[src/rtl/mask_feeder_if.sv]
// Image-RAM and convolution-unit bus of the mask feeder.
// The master side is the feeder; the slave side is the RAM plus convolution unit.
interface mask_feeder_if #(
  parameter int bitSize    = 6,
  parameter int pixelWidth = 8
);
  logic [bitSize:0]      ram_addr;
  logic                  ram_we;
  logic [pixelWidth-1:0] ram_wr_data;
  logic [pixelWidth-1:0] ram_rd_data;
  logic                  mask_we;
  logic [pixelWidth-1:0] mask_data;
  logic                  mask_wr_en;
  logic [bitSize:0]      mask_addr;
  logic [pixelWidth-1:0] mask_pixel;

  modport master (
    output ram_addr, ram_we, ram_wr_data, mask_we, mask_data,
    input  ram_rd_data, mask_wr_en, mask_addr, mask_pixel
  );

  modport slave (
    input  ram_addr, ram_we, ram_wr_data, mask_we, mask_data,
    output ram_rd_data, mask_wr_en, mask_addr, mask_pixel
  );
endinterface

[src/rtl/mask_feeder.sv]
// Frame sequencer for one skeletonization pass: streams the frame to the convolution
// unit, writes its write-back burst into the image RAM and counts foreground pixels.
// Optional watchdog on the write-back wait: define MASK_FEEDER_TIMEOUT_EN.
module mask_feeder #(
  parameter int N              = 8,
  parameter int bitSize        = 6,
  parameter int pixelWidth     = 8,
  parameter int TIMEOUT_CYCLES = 1024
) (
  input  logic               clk,
  input  logic               rst_n,
  input  logic               start,
  output logic               busy,
  output logic               done,
  output logic               err,
  output logic [bitSize+1:0] fg_count,
  mask_feeder_if.master      bus
);

  localparam int CNT_W = bitSize + 2;
  localparam logic [CNT_W-1:0] TOTAL_CNT = CNT_W'(N * N);
  localparam logic [CNT_W-1:0] LAST_CNT  = CNT_W'(N * N - 1);
  localparam logic [CNT_W-1:0] FG_MAX    = '1;

  typedef enum logic [2:0] {
    ST_IDLE,
    ST_LOAD,
    ST_WAIT,
    ST_DRAIN,
    ST_DONE
  } state_t;

  state_t           state_reg;
  logic [CNT_W-1:0] rd_cnt_reg;
  logic [CNT_W-1:0] fg_count_reg;
  logic [bitSize:0] addr_reg;
  logic             busy_reg;
  logic             done_reg;
  logic             mask_we_reg;
  logic             wb_beat;
  logic             fg_hit;

`ifdef MASK_FEEDER_TIMEOUT_EN
  localparam int TIMER_W = $clog2(TIMEOUT_CYCLES + 1);
  localparam logic [TIMER_W-1:0] TIMER_LAST = TIMER_W'(TIMEOUT_CYCLES - 1);

  logic [TIMER_W-1:0] timer_reg;
  logic               err_reg;
`endif

  // The beat that wakes WAIT is already the first DRAIN beat, so it is written
  // in the same cycle; the write path is purely combinational for zero latency.
  assign wb_beat = bus.mask_wr_en && ((state_reg == ST_WAIT) || (state_reg == ST_DRAIN));
  assign fg_hit  = wb_beat && (bus.mask_pixel != '0);

  assign bus.ram_we      = wb_beat;
  assign bus.ram_addr    = wb_beat ? bus.mask_addr : addr_reg;
  assign bus.ram_wr_data = wb_beat ? bus.mask_pixel : '0;
  assign bus.mask_we     = mask_we_reg;
  // RAM read data arrives one cycle after the address, aligned with mask_we_reg.
  assign bus.mask_data   = mask_we_reg ? bus.ram_rd_data : '0;

  assign busy     = busy_reg;
  assign done     = done_reg;
  assign fg_count = fg_count_reg;

`ifdef MASK_FEEDER_TIMEOUT_EN
  assign err = err_reg;
`else
  assign err = 1'b0;
`endif

  always_ff @(posedge clk or negedge rst_n) begin
    if (!rst_n) begin
      state_reg    <= ST_IDLE;
      rd_cnt_reg   <= '0;
      fg_count_reg <= '0;
      addr_reg     <= '0;
      busy_reg     <= 1'b0;
      done_reg     <= 1'b0;
      mask_we_reg  <= 1'b0;
`ifdef MASK_FEEDER_TIMEOUT_EN
      timer_reg    <= '0;
      err_reg      <= 1'b0;
`endif
    end else begin
      done_reg    <= 1'b0;
      mask_we_reg <= 1'b0;

      if (fg_hit && (fg_count_reg != FG_MAX)) begin
        fg_count_reg <= fg_count_reg + 1'b1;
      end

      case (state_reg)
        ST_IDLE: begin
          if (start) begin
            state_reg    <= ST_LOAD;
            busy_reg     <= 1'b1;
            rd_cnt_reg   <= '0;
            addr_reg     <= '0;
            fg_count_reg <= '0;
`ifdef MASK_FEEDER_TIMEOUT_EN
            timer_reg    <= '0;
            err_reg      <= 1'b0;
`endif
          end
        end

        ST_LOAD: begin
          // rd_cnt reaching N*N marks the cycle the last pixel is on mask_data.
          if (rd_cnt_reg != TOTAL_CNT) begin
            rd_cnt_reg  <= rd_cnt_reg + 1'b1;
            mask_we_reg <= 1'b1;
            if (rd_cnt_reg != LAST_CNT) begin
              addr_reg <= addr_reg + 1'b1;
            end
          end else begin
            state_reg <= ST_WAIT;
          end
        end

        ST_WAIT: begin
          if (bus.mask_wr_en) begin
            state_reg <= ST_DRAIN;
          end
`ifdef MASK_FEEDER_TIMEOUT_EN
          else if (timer_reg == TIMER_LAST) begin
            state_reg <= ST_DONE;
            done_reg  <= 1'b1;
            err_reg   <= 1'b1;
          end else begin
            timer_reg <= timer_reg + 1'b1;
          end
`endif
        end

        ST_DRAIN: begin
          if (!bus.mask_wr_en) begin
            state_reg <= ST_DONE;
            done_reg  <= 1'b1;
          end
        end

        ST_DONE: begin
          state_reg <= ST_IDLE;
          busy_reg  <= 1'b0;
        end

        default: begin
          state_reg <= ST_IDLE;
          busy_reg  <= 1'b0;
        end
      endcase
    end
  end

endmodule

[src/flat_wrapper.sv]
// flat-port wrapper written by rule: the top's interface ports become plain ports
module mask_feeder_flat 
#(
  parameter int N              = 8,
  parameter int bitSize        = 6,
  parameter int pixelWidth     = 8,
  parameter int TIMEOUT_CYCLES = 1024
)
  (clk, rst_n, start, busy, done, err, fg_count, bus_ram_addr, bus_ram_we, bus_ram_wr_data, bus_mask_we, bus_mask_data, bus_ram_rd_data, bus_mask_wr_en, bus_mask_addr, bus_mask_pixel);
  mask_feeder_if #(.bitSize(bitSize), .pixelWidth(pixelWidth)) bus_i ();
  input  logic clk;
  input  logic rst_n;
  input  logic start;
  output logic busy;
  output logic done;
  output logic err;
  output logic [bitSize+1:0] fg_count;
  output wire logic [$bits(bus_i.ram_addr)-1:0] bus_ram_addr;
  output wire logic [$bits(bus_i.ram_we)-1:0] bus_ram_we;
  output wire logic [$bits(bus_i.ram_wr_data)-1:0] bus_ram_wr_data;
  output wire logic [$bits(bus_i.mask_we)-1:0] bus_mask_we;
  output wire logic [$bits(bus_i.mask_data)-1:0] bus_mask_data;
  input wire logic [$bits(bus_i.ram_rd_data)-1:0] bus_ram_rd_data;
  input wire logic [$bits(bus_i.mask_wr_en)-1:0] bus_mask_wr_en;
  input wire logic [$bits(bus_i.mask_addr)-1:0] bus_mask_addr;
  input wire logic [$bits(bus_i.mask_pixel)-1:0] bus_mask_pixel;
  assign bus_ram_addr = bus_i.ram_addr;
  assign bus_ram_we = bus_i.ram_we;
  assign bus_ram_wr_data = bus_i.ram_wr_data;
  assign bus_mask_we = bus_i.mask_we;
  assign bus_mask_data = bus_i.mask_data;
  assign bus_i.ram_rd_data = bus_ram_rd_data;
  assign bus_i.mask_wr_en = bus_mask_wr_en;
  assign bus_i.mask_addr = bus_mask_addr;
  assign bus_i.mask_pixel = bus_mask_pixel;
  mask_feeder #(.N(N), .bitSize(bitSize), .pixelWidth(pixelWidth), .TIMEOUT_CYCLES(TIMEOUT_CYCLES)) u_core (.clk(clk), .rst_n(rst_n), .start(start), .busy(busy), .done(done), .err(err), .fg_count(fg_count), .bus(bus_i));
endmodule
[config.mk]
export PLATFORM = ihp-sg13g2
export DESIGN_NAME = mask_feeder_flat
export DESIGN_NICKNAME = d
export VERILOG_FILES = /design/src/rtl/mask_feeder_if.sv /design/src/rtl/mask_feeder.sv /design/src/flat_wrapper.sv
export SDC_FILE = /design/constraint.sdc
export NUM_CORES = 1
export LEC_CHECK = 0
export ABC_AREA = 1
export ABC_CLOCK_PERIOD_IN_PS = 2000
export BUFFER_PORTS_ARGS = -buffer_cell sg13g2_buf_2
export CORE_MARGIN = 20
export CORE_UTILIZATION = 45
export CTS_BUF_LIST = sg13g2_buf_4
export CTS_CLUSTER_DIAMETER = 60
export CTS_CLUSTER_SIZE = 6
export DETAILED_ROUTE_END_ITERATION = 7
export PLACE_DENSITY_LB_ADDON = 0.1
export SKIP_LAST_GASP = 1
export SLEW_MARGIN = 10
export SYNTH_ARGS = -nofsm -noshare
export SYNTH_HDL_FRONTEND = slang
export SYNTH_SLANG_ARGS = --single-unit
[constraint.sdc]
create_clock -name clk -period 2 [get_ports clk]
set_clock_uncertainty 0.2 [all_clocks]
set_input_delay 0.1 -clock clk [delete_from_list [all_inputs] [get_ports clk]]
set_output_delay 0.1 -clock clk [all_outputs]
set_load 0.05 [all_outputs]
## After elaboration in Yosys (flattened, before gate mapping)

Cells that the tools add are included.
Widths: inputs -> output; s select.

- Reductions and logical operators: 12
- Bitwise operators: 1
- $mul: 0
- Eq/ne operators: 12
- Order comparisons: 0
- Muxes and demuxes: 24
- Divide/modulo/power cells: 0
- Add/subtract/negate cells: 3
- Shift-type cells: 0

Operators with widths:

| cell | number |
|---|---|
| $mux 8 | 7 |
| $mux 7 | 4 |
| $add 8x1->8 const B | 2 |
| $pmux 8 s2 | 1 |
| $pmux 7 s2 | 1 |
| $mux 3 | 4 |
| $pmux 3 s4 | 1 |
| $ne 2x2->1 const B | 4 |
| $ne 8x6->1 const B | 1 |
| $ne 8x7->1 const B | 1 |
| $ne 8x8->1 const B | 1 |
| $reduce_and 4->1 | 2 |
| $reduce_bool 8->1 | 1 |
| $add 7x1->7 const B | 1 |
| $eq 3x2->1 const B | 2 |
| $mux 1 | 5 |
| $ne 2x1->1 const B | 2 |
| $eq 3x1->1 const B | 1 |
| $logic_and 1x1->1 | 3 |
| $logic_not 3->1 | 1 |
| $reduce_and 3->1 | 1 |
| $reduce_or 3->1 | 1 |
| $pmux 1 s2 | 1 |
| $reduce_and 2->1 | 1 |
| other kinds (3) | 3 |

- Output and inout bits: 36
- Memories kept: 0
- Bits of input ports: 27
- Latch bits: 0
- Bits in read-only memories: 0
- Register bits after elaboration: 29
- RAM bits: 0

## Depth between registers and ports, before layout

Gate-level depths: netlist of the first run.

- Word-level depth: 8
- Gate-level depth with buffers: 10
- Gate-level depth less buffers: 10

## Least setup slack after synthesis of the first run

OpenSTA, ideal clock, no wires.

- Path kind: register to register
- Start point: reg u_core.state_reg[1]
- End point: reg u_core.fg_count_reg[6] (netlist: u_core.fg_count[6])
- Cell stages (with the launch flop): 11
- Required time: 1678 ps
- Data arrival time: 1115 ps
- Path buffers: 0
- Path slack: 563 ps
- Library setup time: 122 ps
- Cell sequence: dfrbpq_1 > inv_8 > nor2_2 > nand2_2 > inv_1 > nand2_1 > nor3_2 > nand3_1 > nor3_1 > nor2_1 > nor2_1

- Longest elaborated chain between the ends: 8
- Elaborated cells on any way between the ends: 10
- Those cells by class: eq/ne: 2; mux: 3; reduce/logical: 5

Ends and longest elaborated chain:

| item | RTL line | RTL |
|---|---|---|
| from (decl) | mask_feeder.sv:33 | `state_t state_reg;` |
| from (signal assigned) | mask_feeder.sv:75 | `state_reg <= ST_IDLE;` |
| from (signal assigned) | mask_feeder.sv:97 | `state_reg <= ST_LOAD;` |
| from (signal assigned) | mask_feeder.sv:118 | `state_reg <= ST_WAIT;` |
| $eq 3x2->1 | mask_feeder.sv:53 | `assign wb_beat = bus.mask_wr_en && ((state_reg == ST_WAIT) \|\| (state_reg == ST_DRAIN));` |
| $logic_or 1x1->1 (*) | mask_feeder.sv:53 |  |
| $logic_and 1x1->1 (*) | mask_feeder.sv:53 |  |
| net bus_ram_we | flat_wrapper.sv:19 | `output wire logic [$bits(bus_i.ram_we)-1:0] bus_ram_we;` |
| $logic_and 1x1->1 (*) | mask_feeder.sv:54 | `assign fg_hit = wb_beat && (bus.mask_pixel != '0);` |
| $logic_and 1x1->1 (*) | mask_feeder.sv:90 | `if (fg_hit && (fg_count_reg != FG_MAX)) begin` |
| $mux 8 (*) | mask_feeder.sv:90 |  |
| $mux 8 | mask_feeder.sv:96 | `if (start) begin` |
| $mux 8 (*) | mask_feeder.sv:94 | `case (state_reg)` |
| to (signal assigned) | mask_feeder.sv:91 | `fg_count_reg <= fg_count_reg + 1'b1;` |
| to (decl) | mask_feeder.sv:35 | `logic [CNT_W-1:0] fg_count_reg;` |

Mark *: on every way through the listed nets, which the timed path passes. The rest lies on a longest branch.
A chain may end at the register's enable or synchronous reset.

## Final worst setup path of the first run

- Start point: reg u_core.state_reg[1]
- End point: out bus_ram_addr[5]

- Longest elaborated chain between the ends: 4
- Elaborated cells on any way between the ends: 5
- Those cells by class: eq/ne: 2; mux: 1; reduce/logical: 2

Ends and longest elaborated chain:

| item | RTL line | RTL |
|---|---|---|
| $eq 3x2->1 | mask_feeder.sv:53 |  |
| $logic_or 1x1->1 (*) | mask_feeder.sv:53 |  |
| $logic_and 1x1->1 (*) | mask_feeder.sv:53 |  |
| $mux 7 (*) | mask_feeder.sv:57 | `assign bus.ram_addr = wb_beat ? bus.mask_addr : addr_reg;` |
| to (decl) | flat_wrapper.sv:18 | `output wire logic [$bits(bus_i.ram_addr)-1:0] bus_ram_addr;` |

Every way passes the cells marked *; elsewhere a longest branch is shown, timed or not.

==> results of run 1 <==
worst max-delay path, cell delays in order, from the launching register on:
cell,delay [ns]
dfrbpq_1,0.25
inv_8,0.04
nor2_2,0.07
nand2_2,0.10
buf_1,0.13
buf_1,0.15
nor2_1,0.08
a21oi_1,0.04
buf_2,0.15
worst max path at each step:
stage	start	endpoint	slack [ns]	cells after the start
finish	u_core.state_reg[1]$_DFFE_PN0P_	bus_ram_addr[5]	0.47	8
detailed placement	u_core.state_reg[2]$_DFFE_PN0P_	u_core.addr_reg[1]$_DFFE_PN0P_	0.50	10
floorplan	u_core.state_reg[1]$_DFFE_PN0P_	u_core.fg_count[6]$_DFF_PN0_	0.56	10
global route	u_core.state_reg[1]$_DFFE_PN0P_	bus_ram_addr[5]	0.35	8
global placement	u_core.state_reg[1]$_DFFE_PN0P_	u_core.addr_reg[1]$_DFFE_PN0P_	0.56	10
CTS	u_core.state_reg[1]$_DFFE_PN0P_	bus_ram_addr[5]	0.45	8
layer usage:
layer	wire length, um	vias to the layer above	GRT usage
Metal1	-	886	-
Metal2	3290	664	0.155
Metal3	2810	12	0.0924
Metal4	92	0	0
Metal5	0	-	0
synth_stat cells, drive strengths merged:
master  count  area, um2
nor2       39        294
buf         4       29.0
a21oi      21        191
o21ai      13        118
mux2        1       18.1
inv        42        252
nand2b      1       9.07
tielo       1       7.26
nand3b      2       25.4
and2        1       9.07
a221oi      1       14.5
nand3      10       90.7
xnor2       2       29.0
nor2b       7       63.5
nor3       11        107
dfrbpq     29       1420
and3        1       12.7
nor4        2       21.8
nand2      36        276
metrics by stage:
stage,area [um2],worst slack [ns],hold slack [ns],cells,util
finish,3770,0.469,0.0779,305,0.615
floorplan,2990,0.563,-0.0389,224,-
CTS,3770,0.448,0.0682,305,0.615
global placement,3580,0.557,0.0671,290,0.583
global route,3770,0.345,0.102,305,0.615
detailed placement,3580,0.502,0.0717,290,0.583
cells by family after synthesis:
logic type	share of synthesized area
XOR/XNOR	0.00971
flip-flops	0.475
other	0.00243
AND/OR/NAND/NOR	0.304
buffers and inverters	0.0941
multiplexers	0.00607
AO/OA/AOI/OAI	0.108
layout by cell type (no fill, tap or decap), types with 2 or more instances in the layout:
| master | Yosys | routed |
|---|---|---|
| nor2b_1 | 7 | 7 |
| dfrbpq_1 | 29 | 29 |
| nor4_1 | 2 | 2 |
| nor2_2 | 3 | 3 |
| nand2_2 | 4 | 4 |
| buf_1 | 4 | 9 |
| inv_2 | 3 | 3 |
| nor3_1 | 10 | 10 |
| nand2_1 | 32 | 32 |
| o21ai_1 | 13 | 13 |
| dlygate4sd3_1 | 0 | 3 |
| buf_4 | 0 | 9 |
| a21oi_1 | 21 | 21 |
| nand3b_1 | 2 | 2 |
| buf_2 | 0 | 61 |
| inv_1 | 37 | 40 |
| nor2_1 | 36 | 36 |
| nand3_1 | 10 | 10 |
| xnor2_1 | 2 | 2 |
repair_timing:
item,4_1_cts,5_1_grt
setup endpoints to repair,0,0
endpoints found under the hold margin,9,0
hold buffers,3,0
area by class of cell:
class,instances,share of cell area
Timing Repair Buffer,73,0.177
Clock buffer,9,0.0346
Tie cell,1,0.00192
Multi-Input combinational cell,148,0.339
Clock inverter,3,0.00433
Sequential cell,29,0.376
Inverter,42,0.0668
power breakdown:
part / internal (W) / total, W / switching (W)
sequential: 0.000986 / 0.00106 / 0.0000773
clock: 0.000168 / 0.000306 / 0.000138
combinational: 0.000248 / 0.000861 / 0.000613
==> results.txt, run 1 <==
----------------------------------------------------
[Critical path]
  Type of element launching the critical path ... flip-flop
  Worst path arrival time ... 1.23 ns
  Worst endpoint required time ... 1.70 ns
  Count of cells along the worst register-to-register path ... 10
  Sort of element at the end of the critical path ... output pin
  Reg2Reg Launch Point ... u_core.state_reg[2]$_DFFE_PN0P_
  Reg-to-Reg End ... u_core.addr_reg[1]$_DFFE_PN0P_
  Slack of the worst reg-to-reg path ... 0.52 ns
  Worst-path fanout max ... 8
  Type of the worst setup path ... reg2out

[Power]
  Worst IR Drop VDD ... 5050 uV
  Power after layout ... 0.00223 W
  Cell leakage power ... 164 nW
  Power density over the cells ... 591 mW/mm2

[STA]
  Worst slew margin relative to its limit ... 0.896
  Count of endpoints failing hold in the final timing report ... 0
  Post-Route Setup TNS ... 0 ns
  Max-slew violations ... 0
  Slew at the pin closest to its max-slew limit ... 0.261 ns
  Final period utilization ... 0.765
  Final setup violation count ... 0
  Maximum clock frequency ... 653 MHz
  Pins over their fanout limit ... 0
  Minimum period implied by the final worst setup slack ... 1.53 ns
  Unrepaired setup endpoints after global routing ... no

[Global routing]
  Final global-route overflow total ... 0
  Pin count of the biggest net entering global routing ... 9
  Vias in the first global route ... 1580
  Total GRT Usage ... 0.0599
  First-pass GRT wire length ... 9.60 mm
  Antenna violations before repair ... 0

[Clock tree]
  Root cell of the clock tree ... buf_4
  Setup repair bufs after CTS ... 0
  Resize count post-CTS ... 0
  Number of sinks handled by clock tree synthesis ... 29
  Clock edge transition at the registers on the reported setup and hold paths ... 0.03 ns
  Num CTS Buffers ... 9
  CTS H-tree depth ... 3
  Clock tree from TritonCTS ... done
  Clock latency at the later pin of the worst-skew pair ... 0.22 ns
  Maximum root-to-sink buffer count ... 2

[Place]
  Placed wire-length estimate ... 5.09 mm
  Final weighted congestion of routability-driven global placement ... 0.473
  Port bufs ... 61

[Cells and area]
  Proportion of layout cells with a drive suffix above 1 ... 0.272
  Combined area of the multi-input logic cells ... 0.00128 mm2
  Filler instances ... 357
  Synth-to-layout area growth ... 26.3%
  Antenna Diode Count ... 0
  Area taken by flip-flops and latches ... 0.00142 mm2
  # nets final ... 331

[Job]
  Count of max-cap constraint violations ... 0

[Die]
  Overall die width ... 121 um
  Die boundary height ... 121 um
  Tap cell count ... 0
  Die ar. ... 0.0148 mm2
  Initial Utilization ... 0.487
  IO Pins ... 63
  Core Area ... 0.00613 mm2
  # rows ... 20

[Route]
  Detailed-route wire length per cell ... 20.3 um
  Antenna Violating Nets Remaining ... 0
  Aggregate routed wire length ... 6.20 mm
  Via count ... 1562
  Vias/cell ... 5.12
  DR pass1 iterations ... 4
  Post-detailed-route DRC marker count ... 0
  Starting DRT DRC Count ... 45

[Yosys]
  Sequential share of the synthesized area ... 0.475
  Synth warnings ... 1
  Synthesized net count ... 251
  Cell count after synthesis ... 224
  Number of different library cells in the post-synthesis netlist ... 25
  Post-Synthesis Mean Instance Area ... 13.3 um2
  Total of flip-flops plus latches after synthesis ... 29
  Netlist area before placement ... 0.00299 mm2

[Outcome]
  Status ... finished clean

[Min path]
  HP Start ... bus_mask_pixel[0]
  Worst Hold Depth ... 6
  Path category of the worst min-delay check ... in2reg
  Hold path endpoint ... u_core.fg_count[0]$_DFF_PN0_

----------------------------------------------------
Note: power is estimated with default switching activity, not from simulation.
==> inputs of run 2 (changes only) <==
- ABC_AREA: 1 -> 0
- ABC_CLOCK_PERIOD_IN_PS: 2000 -> 1300
- clock period: 2 -> 1.3 ns (I/O delays scaled with it)
==> run 2 against run 1 <==
  * First-iteration DRC count up 100%
  * Total power up 74%
  * Die area fell by 0.53%
  * Critical path type unchanged
==> results.txt, run 2 <==
----------------------------------------------------
[Yosys]
  Cell accounting for the most synthesized area ... dfrbpq_1
  Leading cell type by number of instances after synthesis ... dfrbpq_1
  Post-Synthesis Mean Instance Area ... 15.8 um2 (+18%)
  Cell types occupying the most area after synthesis ... dfrbpq_1 (48%), and2_1 (5.8%), nor2_1 (5.1%), nand2_1 (4.2%), mux2_1 (3.7%)
  Leading cell types by count after synthesis ... dfrbpq_1 (29), nor2_1 (21), and2_1 (19)
  Total of flip-flops plus latches after synthesis ... 29 (unchanged)
  Share of Yosys cell area claimed by the top area cell type ... 0.479 (+0.00379)
  Number of different library cells in the post-synthesis netlist ... 29 (+16%)
  Sequential share of the synthesized area ... 0.479 (+0.00379)
  Main synth FF type ... dfrbpq_1
  Synth warnings ... 1 (unchanged)
  Netlist area before placement ... 0.00296 mm2 (-0.79%)
  Cell count after synthesis ... 188 (-16%)
  Synthesized net count ... 215 (-14%)

[Route]
  Starting DRT DRC Count ... 92 (+100%)
  Metal3 Routed Length ... 2.86 mm (+1.7%)
  Total length of routed Metal4 wires ... 84 um (-8.7%)
  Via count ... 1635 (+4.7%)
  Vias/cell ... 5.36 (+4.7%)
  Routed Metal2 length ... 4.02 mm (+22%)
  Top layer reached by signal wires ... Metal4
  Aggregate routed wire length ... 6.96 mm (+12%)
  Post-detailed-route DRC marker count ... 0 (unchanged)
  DR pass1 iterations ... 4 (unchanged)
  Detailed-route wire length per cell ... 22.8 um (+12%)
  Antenna Violating Nets Remaining ... 0 (unchanged)

[STA]
  Worst slew margin relative to its limit ... 0.901 (+0.00550)
  Unrepaired setup endpoints after global routing ... yes
  Count of endpoints failing hold in the final timing report ... 0 (unchanged)
  Slew at the pin closest to its max-slew limit ... 0.248 ns (-0.0138 ns)
  Final setup violation count ... 0 (unchanged)
  Pins over their fanout limit ... 0 (unchanged)
  Max-slew violations ... 0 (unchanged)
  Maximum clock frequency ... 773 MHz
  Final period utilization ... 0.995
  Worst hold-check slack ... 0.112 ns (+0.0339 ns)
  Minimum period implied by the final worst setup slack ... 1.29 ns

[Min path]
  Path category of the worst min-delay check ... reg2reg

[Critical path]
  Worst path arrival time ... 1.03 ns (-0.20 ns)
  Type of element launching the critical path ... flip-flop
  Sort of element at the end of the critical path ... output pin
  Type of the worst setup path ... reg2out
  Worst endpoint required time ... 1.03 ns (-0.67 ns)
  Largest stage delay on the critical path ... 0.19 ns (-0.06 ns)
  Crit-path slowest cell ... dfrbpq_2
  CP cell instances ... nand3b_1 > buf_2 > buf_8 > inv_8 > buf_16 > and2_2 > buf_8
  Slack of the worst reg-to-reg path ... 0.03 ns (-0.49 ns)
  Most numerous cell on the critical path ... buf_8
  Worst-path fanout max ... 8 (unchanged)

[Global routing]
  Final global-route overflow total ... 0 (unchanged)
  Vias in the first global route ... 1613 (+2.1%)
  Antenna violations before repair ... 0 (unchanged)
  Total GRT Usage ... 0.0636 (+0.00377)
  Pin count of the biggest net entering global routing ... 9 (unchanged)
  First-pass GRT wire length ... 10.2 mm (+6.2%)

[Power]
  Power density over the cells ... 899 mW/mm2 (+52%)
  Power after layout ... 0.00389 W (+74%)
  Cell leakage power ... 145 nW (-12%)
  Worst IR Drop VDD ... 6500 uV (+29%)

[Die]
  Core Area ... 0.00610 mm2 (-0.59%)
  Initial Utilization ... 0.486 (-0.000969)
  IO Pins ... 63 (unchanged)
  # rows ... 20 (unchanged)
  Die ar. ... 0.0147 mm2 (-0.53%)
  Tap cell count ... 0 (unchanged)
  Overall die width ... 121 um (-0.26%)
  Die boundary height ... 121 um (-0.26%)

[Clock tree]
  Num CTS Buffers ... 9 (unchanged)
  Clock tree from TritonCTS ... done
  Clock latency at the later pin of the worst-skew pair ... 0.22 ns (about the same)
  Clock edge transition at the registers on the reported setup and hold paths ... 0.04 ns (about the same)
  Maximum root-to-sink buffer count ... 2 (unchanged)
  CTS H-tree depth ... 3 (unchanged)
  Number of sinks handled by clock tree synthesis ... 29 (unchanged)
  Root cell of the clock tree ... buf_4

[Job]
  Count of max-cap constraint violations ... 0 (unchanged)

[Cells and area]
  Filler instances ... 295 (-17%)
  Post-route design area ... 0.00432 mm2 (+15%)
  Final standard cell utilization of the core ... 0.709 (+0.0938)
  Proportion of layout cells with a drive suffix above 1 ... 0.321 (+0.0492)
  Antenna Diode Count ... 0 (unchanged)
  Most common library cell in the layout ignoring fill and taps ... buf_2
  # nets final ... 327 (-1.2%)
  Synth-to-layout area growth ... 45.8%
  Commonest cells after routing, fill and taps aside ... buf_2 (53), buf_1 (33), dfrbpq_1 (23)

[Place]
  Placed wire-length estimate ... 5.21 mm (+2.3%)
  Final weighted congestion of routability-driven global placement ... 0.493 (+4.3%)
  Area of placed instances ... 0.00373 mm2 (+4.2%)
  Port bufs ... 61 (unchanged)

[Outcome]
  Status ... finished clean

----------------------------------------------------
## run 2: changes by cell type in the layout (fill, tap and decap cells not counted), sizes merged, moves of 5 or more
| cell | before | now |
|---|---|---|
| buf | 79 | 113 |
| inv | 45 | 20 |
| nand2 | 36 | 17 |
| and2 | 1 | 19 |
| nor2 | 39 | 21 |
| a21oi | 21 | 8 |
| nor3 | 11 | 4 |
| a21o | 0 | 5 |
| and4 | 0 | 5 |
| mux2 | 1 | 6 |
| nand4 | 0 | 5 |
| xor2 | 0 | 5 |
## run 2: path summary, 6_finish.rpt
check,start,end,depth (start not counted)
worst max-delay path,u_core.state_reg[2]$_DFFE_PN0P_,bus_ram_wr_data[1],7
worst min-delay path,u_core.busy$_DFFE_PN0P_,u_core.busy$_DFFE_PN0P_,2
worst max register to register,u_core.rd_cnt_reg[1]$_DFFE_PN0P_,u_core.addr_reg[1]$_DFFE_PN0P_,7
worst min register to register,u_core.busy$_DFFE_PN0P_,u_core.busy$_DFFE_PN0P_,2
max in group asynchronous,rst_n,u_core.rd_cnt_reg[6]$_DFFE_PN0P_,3
min in group asynchronous,rst_n,u_core.addr_reg[4]$_DFFE_PN0P_,2
## run 2: area by class of cell
type | instances | area [um2] | share of cell area
Clock buffer | 9 | 131 | 0.0302
Clock inverter | 7 | 38.1 | 0.00881
Inverter | 13 | 85.3 | 0.0197
Multi-Input combinational cell | 139 | 1440 | 0.334
Sequential cell | 29 | 1430 | 0.331
Tie cell | 1 | 7.26 | 0.00168
Timing Repair Buffer | 107 | 1190 | 0.275
## run 2: per-stage QoR
| step | TNS, ns | setup slack, ns | std cells |
|---|---|---|---|
| 2_1_floorplan | 0 | 0.00375 | 188 |
| 3_3_place_gp | -0.114 | -0.0158 | 276 |
| 3_5_place_dp | -0.172 | -0.0246 | 276 |
| 4_1_cts | -0.00304 | -0.00170 | 296 |
| 5_1_grt | -0.974 | -0.0726 | 305 |
| 6_report | 0 | 0.00659 | 305 |
## run 2: logic make-up (layout without fill, tap and decap cells)
family,after synthesis,in the layout,share of synthesized area
xor+xnor,10,10,0.0490
mux,6,6,0.0367
simple gates,95,95,0.291
compound gates,28,28,0.0997
buf+inv,19,136,0.0416
other cells,1,1,0.00245
flops,29,29,0.479
## run 2: critical path, delay by kind of cell (launching register included)
family,cells,cell delay (ns)
simple gates,2,0.21
buf+inv,5,0.40
flops,1,0.19
## run 2: what timing repair did
action / 4_1_cts / 5_1_grt
hold buffers: 3 / 0
setup endpoints to repair: 18 / 30
cloned: 0 / 0
gates resized for setup: 25 / 28
pin swaps: 2 / 15
setup buffers: 1 / 10
hold endpoints to repair: 7 / 0
## run 2: report_power, final
part           total, W  switching (W)  internal, W
registers       0.00165       0.000114      0.00154
logic           0.00173       0.000990     0.000744
clock network  0.000500       0.000231     0.000269
total           0.00389        0.00134      0.00255
## run 2: metal layers
layer / global-route usage / up-vias
Metal5: 0 / -
Metal4: 0 / 0
Metal3: 0.0995 / 24
Metal2: 0.163 / 717
Metal1: - / 894
==> inputs of run 3 (changes only) <==
- CTS_CLUSTER_SIZE: 6 -> 4
- SETUP_SLACK_MARGIN: not set -> 0.15
==> run 3 against run 2 <==
  * The run now ends with negative hold slack unresolved
  * Clock power down 1%
  * Worst setup slack worse by 0.00064 ns
  * Register-to-register slack worse by 0.02 ns
  * Final cell count down 0.33%
  * Sequential power about the same
  * Hold slack worse by 0.14 ns
  * Count of clock-buffer cells in the layout unchanged
  * Critical path depth unchanged
  * Sequential share of layout area up 0.65 points
  * Total power down 1.6%
  * First-iteration DRC count down 6.5%
  * Fmax about the same
  * Largest cell class unchanged
==> results.txt, run 3 (synthesis results as in run 2) <==
----------------------------------------------------
[STA]
  Final setup violation count ... 0 (unchanged)
  Max-slew violations ... 0 (unchanged)
  Slew at the pin closest to its max-slew limit ... 0.237 ns (-0.0103 ns)
  Minimum period implied by the final worst setup slack ... 1.29 ns (+0.000644 ns)
  Post-route worst setup slack ... 0.00595 ns (-0.000644 ns)
  Final period utilization ... 0.995 (about the same)
  Count of endpoints failing hold in the final timing report ... 1 (+1)
  Worst hold-check slack ... -0.0305 ns (-0.142 ns)
  Unrepaired setup endpoints after global routing ... yes
  Worst slew margin relative to its limit ... 0.905 (+0.00412)
  Pins over their fanout limit ... 0 (unchanged)
  Post-Route Setup TNS ... 0 ns (unchanged)
  Maximum clock frequency ... 773 MHz (about the same)

[Outcome]
  Status ... finished with violations
  Failing checks ... negative hold slack

[Cells and area]
  Proportion of layout cells with a drive suffix above 1 ... 0.368 (+0.0471)
  Antenna Diode Count ... 0 (unchanged)
  # nets final ... 328 (+0.31%)
  Most common library cell in the layout ignoring fill and taps ... buf_2
  Filler instances ... 309 (+4.7%)
  Area taken by flip-flops and latches ... 0.00145 mm2 (+1.3%)
  Synth-to-layout area growth ... 44.9%
  Final standard cell utilization of the core ... 0.704 (-0.00476)
  Combined area of the multi-input logic cells ... 0.00146 mm2 (+1.1%)
  Fin cells ... 304 (-0.33%)
  Commonest cells after routing, fill and taps aside ... buf_2 (53), buf_1 (34), and2_1 (18), nor2_1 (18), buf_4 (17)

[Critical path]
  Worst endpoint required time ... 1.21 ns (+0.18 ns)
  Cell class contributing the biggest share of worst-path delay ... simple AND/OR/NAND/NOR gates
  Slack of the worst reg-to-reg path ... 0.006 ns (-0.02 ns)
  Largest stage delay on the critical path ... 0.21 ns (+0.02 ns)
  Sort of element at the end of the critical path ... flip-flop
  Most numerous cell on the critical path ... buf_2
  CP cell instances ... nand3b_1 > buf_2 > a21o_1 > nor2b_2 > buf_2 > and4_1 > nor3_1
  Type of the worst setup path ... reg2reg
  Worst-path fanout max ... 6 (-2)
  Crit path buf inv count ... 2 (-3)
  Type of element launching the critical path ... flip-flop
  Worst path arrival time ... 1.20 ns (+0.17 ns)
  Crit-path slowest cell ... dfrbpq_2

[Place]
  Port bufs ... 61 (unchanged)
  Worst Setup Slack post-DPL ... 0.00816 ns (+0.0328 ns)
  Final weighted congestion of routability-driven global placement ... 0.494 (about the same)
  Placed Instances ... 261 (-5.4%)
  Placed wire-length estimate ... 5.15 mm (-1.0%)

[Clock tree]
  Maximum root-to-sink buffer count ... 2 (unchanged)
  Clock tree from TritonCTS ... done
  Num CTS Buffers ... 9 (unchanged)
  Clock latency at the later pin of the worst-skew pair ... 0.22 ns (about the same)
  Root cell of the clock tree ... buf_4
  Number of sinks handled by clock tree synthesis ... 29 (unchanged)
  Quantity of hold-fixing buffers added after cts ... 2 (-1)
  Clock edge transition at the registers on the reported setup and hold paths ... 0.04 ns (about the same)
  CTS H-tree depth ... 3 (unchanged)

[Min path]
  Path category of the worst min-delay check ... in2reg

[Route]
  Starting DRT DRC Count ... 86 (-6.5%)
  Vias/cell ... 5.30 (-1.2%)
  Antenna Violating Nets Remaining ... 0 (unchanged)
  Detailed-route wire length per cell ... 22.6 um (-1.0%)
  Post-detailed-route DRC marker count ... 0 (unchanged)
  Aggregate routed wire length ... 6.87 mm (-1.4%)
  DR pass1 iterations ... 4 (unchanged)
  Via count ... 1610 (-1.5%)

[Die]
  Die ar. ... 0.0147 mm2 (unchanged)
  Overall die width ... 121 um (unchanged)
  Core Area ... 0.00610 mm2 (unchanged)
  Die boundary height ... 121 um (unchanged)
  Tap cell count ... 0 (unchanged)
  # rows ... 20 (unchanged)
  IO Pins ... 63 (unchanged)
  Initial Utilization ... 0.486 (unchanged)

[Power]
  Cell leakage power ... 143 nW (-1.3%)
  Power density over the cells ... 891 mW/mm2 (-0.92%)
  Power share of the clock group ... 0.129 (about the same)
  Cell-internal power ... 0.00250 W (-2.1%)
  Sw frac ... 0.347 (+0.00315)
  Worst IR Drop VDD ... 5910 uV (-9.1%)
  Flop pwr share ... 0.440 (+0.015)
  Switching Power ... 0.00133 W (-0.68%)
  Combinational Power Share ... 0.431 (-0.015)

[Job]
  Count of max-cap constraint violations ... 0 (unchanged)

[Global routing]
  First-pass GRT wire length ... 10.3 mm (+1.1%)
  Final global-route overflow total ... 0 (unchanged)
  Pin count of the biggest net entering global routing ... 9 (unchanged)
  Antenna violations before repair ... 0 (unchanged)
  Total GRT Usage ... 0.0651 (+0.00142)
  Vias in the first global route ... 1583 (-1.9%)

----------------------------------------------------
==> run 3: worst reg2reg max path: cells and delay by family (launching register included) <==
family          cells  stage delay, ns
buf+inv             2            0.23
simple gates        4            0.41
flops               1            0.21
compound gates      1            0.12
==> run 3: per-layer routing <==
| layer | track usage | vias up | wire, um |
|---|---|---|---|
| Metal4 | 0 | 0 | 122 |
| Metal3 | 0.0990 | 30 | 2840 |
| Metal2 | 0.170 | 689 | 3910 |
| Metal1 | - | 891 | - |
| Metal5 | 0 | - | 0 |
==> run 3: final timing paths <==
path | from | endpoint | cells past startpoint
max in group asynchronous | rst_n | u_core.rd_cnt_reg[3]$_DFFE_PN0P_ | 3
min reg2reg | u_core.busy$_DFFE_PN0P_ | u_core.busy$_DFFE_PN0P_ | 2
max reg2reg | u_core.state_reg[1]$_DFFE_PN0P_ | u_core.fg_count[5]$_DFF_PN0_ | 7
max | u_core.state_reg[1]$_DFFE_PN0P_ | u_core.fg_count[5]$_DFF_PN0_ | 7
min in group asynchronous | rst_n | u_core.fg_count[7]$_DFF_PN0_ | 2
min | start | u_core.state_reg[0]$_DFFE_PN0P_ | 4
==> run 3: through the flow <==
stage | cell area [um2] | power, W | hold WS, ns
floorplan | 3030 | 0.00265 | -0.0769
global placement | 3650 | 0.00302 | 0.0157
detailed placement | 3650 | 0.00304 | 0.0134
CTS | 4190 | 0.00375 | -0.0382
global route | 4290 | 0.00403 | -0.00362
finish | 4290 | 0.00383 | -0.0305
==> run 3: power by group through the flow <==
stage                     Clock, W  Combinational [W]  Sequential, W
after floorplan                  0           0.000842        0.00181
after global placement           0            0.00133        0.00169
after detailed placement         0            0.00134        0.00170
after CTS                 0.000503            0.00157        0.00168
after global routing      0.000544            0.00178        0.00171
final                     0.000493            0.00165        0.00168
==> run 3: timing repair <==
item / 4_1_cts / 5_1_grt
resized for setup: 38 / 8
setup buffers: 19 / 8
pin swaps: 9 / 11
hold endpoints to repair: 7 / 1
endpoints found under the setup margin: 37 / 41
==> run 3: final cells by class <==
class | count | share of cell area
Multi-Input combinational cell | 139 | 0.340
Timing Repair Buffer | 108 | 0.264
Clock inverter | 5 | 0.00634
Clock buffer | 9 | 0.0304
Tie cell | 1 | 0.00169
Inverter | 13 | 0.0199
Sequential cell | 29 | 0.338
